===== config.mk =====
export PLATFORM = ihp-sg13g2
export DESIGN_NAME = lms_predictor_core
export DESIGN_NICKNAME = d
export VERILOG_FILES = /design/src/rtl/lms_pkg.sv /design/src/rtl/lms_tap_store.sv /design/src/rtl/lms_predictor_core.sv
export SDC_FILE = /design/constraint.sdc
export NUM_CORES = 2
export LEC_CHECK = 0
export BUFFER_PORTS_ARGS = -buffer_cell sg13g2_buf_2
export CAP_MARGIN = 10
export CELL_PAD_IN_SITES_DETAIL_PLACEMENT = 0
export CELL_PAD_IN_SITES_GLOBAL_PLACEMENT = 2
export CORE_UTILIZATION = 43
export CTS_CLUSTER_DIAMETER = 60
export DETAILED_ROUTE_END_ITERATION = 10
export PLACE_DENSITY = 0.94
export SLEW_MARGIN = 20
export SYNTH_ARGS = -nofsm -noshare
export SYNTH_HDL_FRONTEND = slang
export SYNTH_SLANG_ARGS = --single-unit

===== constraint.sdc =====
create_clock -name clk_in -period 8.3 [get_ports clk_in]
set_input_delay 1.245 -clock clk_in [delete_from_list [all_inputs] [get_ports clk_in]]
set_output_delay 1.245 -clock clk_in [all_outputs]
set_load 0.03 [all_outputs]

===== src/rtl/lms_pkg.sv =====
// Shared widths, controller states and the 16-bit saturation helper
// used by the LMS predictor datapath.
package lms_pkg;

  localparam int SAMPLE_W = 16;
  localparam int WEIGHT_W = 16;
  localparam int PROD_W   = 32;
  localparam int ACC_W    = 40;

  typedef enum logic [1:0] {
    IDLE,
    MAC,
    OUT,
    UPDATE
  } state_e;

  localparam logic signed [ACC_W-1:0] SAT_MAX = ACC_W'(32767);
  localparam logic signed [ACC_W-1:0] SAT_MIN = ACC_W'(-32768);

  // Clamp a sign-extended value into the signed 16-bit range.
  function automatic logic signed [SAMPLE_W-1:0] sat16(input logic signed [ACC_W-1:0] v);
    if (v > SAT_MAX) begin
      sat16 = 16'sh7fff;
    end else if (v < SAT_MIN) begin
      sat16 = 16'sh8000;
    end else begin
      sat16 = v[SAMPLE_W-1:0];
    end
  endfunction

endpackage


===== src/rtl/lms_tap_store.sv =====
// Sample history shift register and adaptive weight file; one indexed
// read port returns tap k's delayed sample and weight together.
module lms_tap_store
  import lms_pkg::*;
#(
  parameter int NTAPS = 16,
  parameter int DELAY = 1,
  parameter int KW    = (NTAPS > 1) ? $clog2(NTAPS) : 1
) (
  input  logic                       clk_i,
  input  logic                       rst_ni,
  input  logic                       shift_en_i,
  input  logic signed [SAMPLE_W-1:0] x_i,
  input  logic        [KW-1:0]       rd_idx_i,
  output logic signed [SAMPLE_W-1:0] tap_x_o,
  output logic signed [WEIGHT_W-1:0] tap_w_o,
  input  logic                       w_we_i,
  input  logic        [KW-1:0]       w_wr_idx_i,
  input  logic signed [WEIGHT_W-1:0] w_wr_data_i
);

  localparam int HLEN = NTAPS + DELAY;
  localparam int HW   = $clog2(HLEN);

  logic signed [SAMPLE_W-1:0] hist_q [HLEN];
  logic signed [WEIGHT_W-1:0] w_q    [NTAPS];
  logic        [HW-1:0]       hist_idx;

  // Slot 0 holds x[n]; tap k sees x[n-DELAY-k].
  assign hist_idx = HW'(rd_idx_i) + HW'(DELAY);
  assign tap_x_o  = hist_q[hist_idx];
  assign tap_w_o  = w_q[rd_idx_i];

  always_ff @(posedge clk_i) begin
    if (!rst_ni) begin
      for (int i = 0; i < HLEN; i++) begin
        hist_q[i] <= '0;
      end
    end else if (shift_en_i) begin
      hist_q[0] <= x_i;
      for (int i = 1; i < HLEN; i++) begin
        hist_q[i] <= hist_q[i-1];
      end
    end
  end

  always_ff @(posedge clk_i) begin
    if (!rst_ni) begin
      for (int i = 0; i < NTAPS; i++) begin
        w_q[i] <= '0;
      end
    end else if (w_we_i) begin
      w_q[w_wr_idx_i] <= w_wr_data_i;
    end
  end

endmodule


===== src/rtl/lms_predictor_core.sv =====
// Adaptive LMS linear predictor: NTAPS-tap FIR prediction followed by a
// sign-exact LMS weight update, time-multiplexed over one multiplier.
module lms_predictor_core
  import lms_pkg::*;
#(
  parameter int NTAPS    = 16,
  parameter int DELAY    = 1,
  parameter int MU_SHIFT = 16,
  parameter int WFRAC    = 14
) (
  input  logic                       clk_in,
  input  logic                       rst_in,
  input  logic                       ready_in,
  input  logic signed [SAMPLE_W-1:0] x_in,
  output logic signed [SAMPLE_W-1:0] y_out,
  output logic                       done_out
);

  localparam int            KW     = (NTAPS > 1) ? $clog2(NTAPS) : 1;
  localparam logic [KW-1:0] K_LAST = KW'(NTAPS - 1);

  if (2 * NTAPS + 3 > 128) begin : g_budget_check
    $fatal(1, "lms_predictor_core: 2*NTAPS+3 exceeds the 128-cycle sample period");
  end

  state_e                     state_q, state_d;
  logic        [KW-1:0]       k_q, k_d;
  logic                       accept_q, accept_d;
  logic signed [SAMPLE_W-1:0] x_in_q, x_n_q, y_q, e_q;
  logic signed [ACC_W-1:0]    acc_q;
  logic                       done_q;

  logic signed [SAMPLE_W-1:0] tap_x, tap_w, mul_a, y_sat, e_sat, w_new;
  logic signed [PROD_W-1:0]   prod;
  logic signed [ACC_W-1:0]    prod_ext, acc_d, y_full, e_full, w_sum;
  logic                       shift_en, w_we;

  // The strobe is registered first; the sample enters history on the
  // following IDLE cycle, which makes the output land NTAPS+2 edges later.
  assign accept_d = ready_in && (state_q == IDLE) && !accept_q;
  assign shift_en = (state_q == IDLE) && accept_q;
  assign w_we     = (state_q == UPDATE);

  lms_tap_store #(
    .NTAPS (NTAPS),
    .DELAY (DELAY),
    .KW    (KW)
  ) u_tap_store (
    .clk_i       (clk_in),
    .rst_ni      (rst_in),
    .shift_en_i  (shift_en),
    .x_i         (x_in_q),
    .rd_idx_i    (k_q),
    .tap_x_o     (tap_x),
    .tap_w_o     (tap_w),
    .w_we_i      (w_we),
    .w_wr_idx_i  (k_q),
    .w_wr_data_i (w_new)
  );

  // Single shared multiplier: w[k]*x during MAC, e*x during UPDATE.
  assign mul_a    = (state_q == UPDATE) ? e_q : tap_w;
  assign prod     = $signed({{(PROD_W-SAMPLE_W){mul_a[SAMPLE_W-1]}}, mul_a})
                  * $signed({{(PROD_W-SAMPLE_W){tap_x[SAMPLE_W-1]}}, tap_x});
  assign prod_ext = $signed({{(ACC_W-PROD_W){prod[PROD_W-1]}}, prod});
  assign acc_d    = acc_q + prod_ext;

  assign y_full = acc_q >>> WFRAC;
  assign y_sat  = sat16(y_full);
  assign e_full = $signed({{(ACC_W-SAMPLE_W){x_n_q[SAMPLE_W-1]}}, x_n_q})
                - $signed({{(ACC_W-SAMPLE_W){y_sat[SAMPLE_W-1]}}, y_sat});
  assign e_sat  = sat16(e_full);

  assign w_sum = $signed({{(ACC_W-WEIGHT_W){tap_w[WEIGHT_W-1]}}, tap_w}) + (prod_ext >>> MU_SHIFT);
  assign w_new = sat16(w_sum);

  always_ff @(posedge clk_in) begin
    if (!rst_in) begin
      state_q <= IDLE;
      k_q     <= '0;
    end else begin
      state_q <= state_d;
      k_q     <= k_d;
    end
  end

  always_comb begin
    state_d = state_q;
    k_d     = k_q;
    case (state_q)
      IDLE: begin
        if (accept_q) begin
          state_d = MAC;
          k_d     = '0;
        end
      end
      MAC: begin
        k_d = k_q + KW'(1);
        if (k_q == K_LAST) begin
          state_d = OUT;
          k_d     = '0;
        end
      end
      OUT: begin
        state_d = UPDATE;
        k_d     = '0;
      end
      UPDATE: begin
        k_d = k_q + KW'(1);
        if (k_q == K_LAST) begin
          state_d = IDLE;
          k_d     = '0;
        end
      end
      default: begin
        state_d = IDLE;
        k_d     = '0;
      end
    endcase
  end

  always_ff @(posedge clk_in) begin
    if (!rst_in) begin
      accept_q <= 1'b0;
      x_in_q   <= '0;
      x_n_q    <= '0;
      acc_q    <= '0;
      y_q      <= '0;
      e_q      <= '0;
      done_q   <= 1'b0;
    end else begin
      accept_q <= accept_d;
      done_q   <= 1'b0;
      if (accept_d) begin
        x_in_q <= x_in;
      end
      case (state_q)
        IDLE: begin
          if (accept_q) begin
            x_n_q <= x_in_q;
            acc_q <= '0;
          end
        end
        MAC: begin
          acc_q <= acc_d;
        end
        OUT: begin
          y_q    <= y_sat;
          e_q    <= e_sat;
          done_q <= 1'b1;
        end
        default: begin
        end
      endcase
    end
  end

  assign y_out    = y_q;
  assign done_out = done_q;

endmodule


==> results.txt <==
The post-synthesis cell area came out at 87250 um^2. The post-synthesis instance total came out at about 6000. The number of vias per cell after detailed routing came out at a little over 6. The layout overhead on the synthesized area is 10.36%. The number of well taps came out at 0. The die is 485.5 um tall. The number of failing hold endpoints at the final stage came to 0. In the synthesized netlist the dominant register cell turns out to be dfrbpq_1. The final worst-path setup slack is between 0.2 and 0.25 ns. The cell accounting for the most synthesized area is dfrbpq_1.

The finished layout holds 6912 standard cells, fillers aside. Entering global routing, the biggest net connects 17 pins. The worst setup path is launched from a flip-flop. The H-tree was split into 4 levels. The number of max-fanout violations in the final report is 1. For this block, wires on Metal2 add up to between 90000 and 100000 um.

The global-route congestion overflow total came out at 0. The sequential area share after synthesis is between 30 and 40%. At the placement stage, the worst setup path has a slack of just under 0.06 ns. The detailed-route wire length is approximately 190000 um. On the final layout, the worst hold slack is ~0.28 ns. The transition at the pin with the smallest max-transition slack is 0.8680 ns. The via count of the first global-routing pass is around 42000. The path class of the tightest hold or removal check is flip-flop to flip-flop. The type of destination of the critical path is a flip-flop. The flow ran to the end, but the final reports show violations.

In this design, the critical path's most frequently occurring cell is buf_1. The average wire per cell in the routed design came out at 28.11 um. No sink is reached through more buffers than the 3 on the longest clock path. The first-pass GRT wire length is 290900 um.

The count of distinct cell types in the synthesized netlist is 42. The area share of the largest cell type after synthesis is 36.16%. The average cell area after synthesis came out at about 14 um^2. Including well taps, the total number of placed cells is between 6000 and 7000. The worst setup path is of the flip-flop to flip-flop kind. The post-CTS clock slew at the launch and capture registers of the worst setup and hold paths is ~0.02 ns. The number of DRC violations after detailed-routing iteration 0 came out at ~2600. The via count is between 40000 and 50000. For this run, the post-layout net count is just under 7000. The number of synthesized register bits came out at 644. The CTS root buffer is buf_16. The worst max-slew margin expressed relative to the limit came out at about two thirds.

The total global routing track utilization is about a tenth. For this configuration, the core starts out at a cell density of a little over two fifths. The Metal3 layer wire length in the routed design came out at 88360 um. TritonCTS built the clock tree. Sorting the synthesized cells by how often they occur yields 657 x o21ai_1, 644 x dfrbpq_1, 520 x nand2_1. The initial antenna violation count is 0. The time the worst path needs with I/O delays and setup came out at a little over 8 ns. The reported leakage power is ~7000 nW. The floorplan has about 120 rows.

The peak fanout along the critical path came out at 8. The total of buffers placed on input and output ports came out at 35. The weighted congestion at the end of routability-driven global placement is between 0.4 and 0.5. For the final database, setup skew stands at 0.04110 ns. The count of synthesis-stage warnings from yosys came out at 16. The area enclosed by the die boundary came out at 235700 um^2. The final worst-path cycle share is between 90% and 100%. The arrival time at the worst endpoint came out at approximately 8.3 ns. The proportion of layout cells with a drive suffix above 1 is between 4 and 5%. The horizontal die dimension is 485.5 um. The most numerous cell in the Yosys netlist is o21ai_1. In this design, the stage delay of the slowest critical-path cell is about 0.29 ns.

The final number of max-transition violations came out at 0. The final setup TNS came out at 0 ns. After detailed routing, the Metal4 layer carries between 8000 and 9000 um of wire.

Setup violations remaining at the end of the flow were counted as 0. The residual DRC count came out at 0. The total of max-cap violations came out at 0.

Sorting the synthesized cells by area gives the leading types as dfrbpq_1 36%, xnor2_1 7.8%, o21ai_1 6.8%, a22oi_1 4.9%, nand2_1 4.3%. The required arrival time at the worst endpoint is between 8 and 9 ns. For this design, the CTS-stage hold fixing added 0 buffers.

The number of clock buffers inserted by TritonCTS is approximately 110. The power per standard cell area came out at ~80 nW/um^2. The length of the first detailed-routing pass in iterations is 5.

The library cell contributing the largest single delay on the critical path is dfrbpq_1. The checks that failed: max-fanout violations. For this design the top-level I/O count stands at 36. The area of the core is 200600 um^2. Detailed placement finished with a half-perimeter wire length of 154100 um. The number of nets with antenna violations after routing came out at 0. The worst-case IR drop observed on VDD is roughly 5000 uV.

The maximum clock frequency came out at 0.1235 GHz. The clock sink total is 644. For the worst-skew pair, the clock arrives at the later sink with an insertion delay of 0.38 ns. The total inserted antenna cells is 0.
[registers in the layout, summed over array words and instances (netlist names), named ones only]
register / count
e_q: 16
done_out: 1
u_tap_store.hist_q: 272
acc_q: 40
state_q: 2
y_out: 16
x_n_q: 16
x_in_q: 16
k_q: 4
accept_q: 1
u_tap_store.w_q: 256
[final timing paths]
kind / start / end / slack (ns) / cells after the start
worst max register to register: k_q[2] / acc_q[16] / 0.20 / 68
worst min register to register: u_tap_store.w_q[15][13] / u_tap_store.w_q[15][13] / 0.28 / 2
worst min-delay path: u_tap_store.w_q[15][13] / u_tap_store.w_q[15][13] / 0.28 / 2
worst max-delay path: k_q[2] / acc_q[16] / 0.20 / 68
[stage by stage]
stage               total power [mW]  area [um^2]  util (%)
finish                         7.705        96300     48.00
CTS                            7.709        94980     47.35
detailed placement             4.506        89230     44.48
floorplan                      4.450        91920         -
global placement               4.504        89230     44.48
global route                   7.862        96300     48.00
[layout make-up]
type / count / area (um^2)
inverters: 424 / 2328
clock inverters: 13 / 108.9
multi-input cells: 4323 / 46190
tie cells: 644 / 4674
repair buffers: 734 / 5808
fillers: 11940 / 104300
flip-flops and latches: 644 / 31550
clock buffers: 130 / 5636
[layer usage]
layer	track usage, %	share of wire (%)	vias up
Metal1	-	-	22070
Metal2	24.26	50	19880
Metal3	17.22	45	1163
Metal4	0.3210	4.4	11
Metal5	0	0.036	-
[repair_timing]
action,CTS,global route
setup endpoints to repair,7,267
setup buffers,0,127
pin swaps,0,57
gates resized for setup,2,75
hold endpoints to repair,0,0
gates cloned,0,0
[cells in the final DEF (no fill, tap or decap), types with 71 or more instances in the layout]
cell type,Yosys,layout
a21o_1,120,118
a21oi_1,367,353
a22oi_1,396,396
and2_1,107,106
buf_1,448,596
buf_16,7,118
buf_2,77,109
dfrbpq_1,644,642
inv_1,419,425
mux2_1,131,130
nand2_1,520,517
nand2b_1,117,116
nand3_1,359,359
nor2_1,470,463
nor3_1,74,71
o21ai_1,657,657
tiehi,1,644
xnor2_1,471,471
xor2_1,148,148
[worst max-delay path: cells and delay by family, from the launching register on]
family                    cells  cell delay (ns)
buffers and inverters        39             3.44
xor gates and xnor gates      3             0.45
AOI/OAI and AO/OA            13             1.70
muxes                         1             0.11
and+or+nand+nor              12             2.00
DFF                           1             0.29
[kinds of logic after synthesis]
logic type             Yosys count  share of synthesized area, %
AO/OA/AOI/OAI                 1618                         18.62
flip-flops                     644                         36.16
buffers and inverters         1135                         11.10
other                            1                      0.008319
XOR/XNOR                       619                         10.30
multiplexers                   206                         5.876
AND/OR/NAND/NOR               1880                         17.93
[where the power goes]
part	internal [mW]	switching (mW)	total (mW)
clock	2.18	1.04	3.22
sequential	4.22	0.00799	4.23
combinational	0.0797	0.175	0.255
Note: power is estimated with default switching activity, not from simulation.
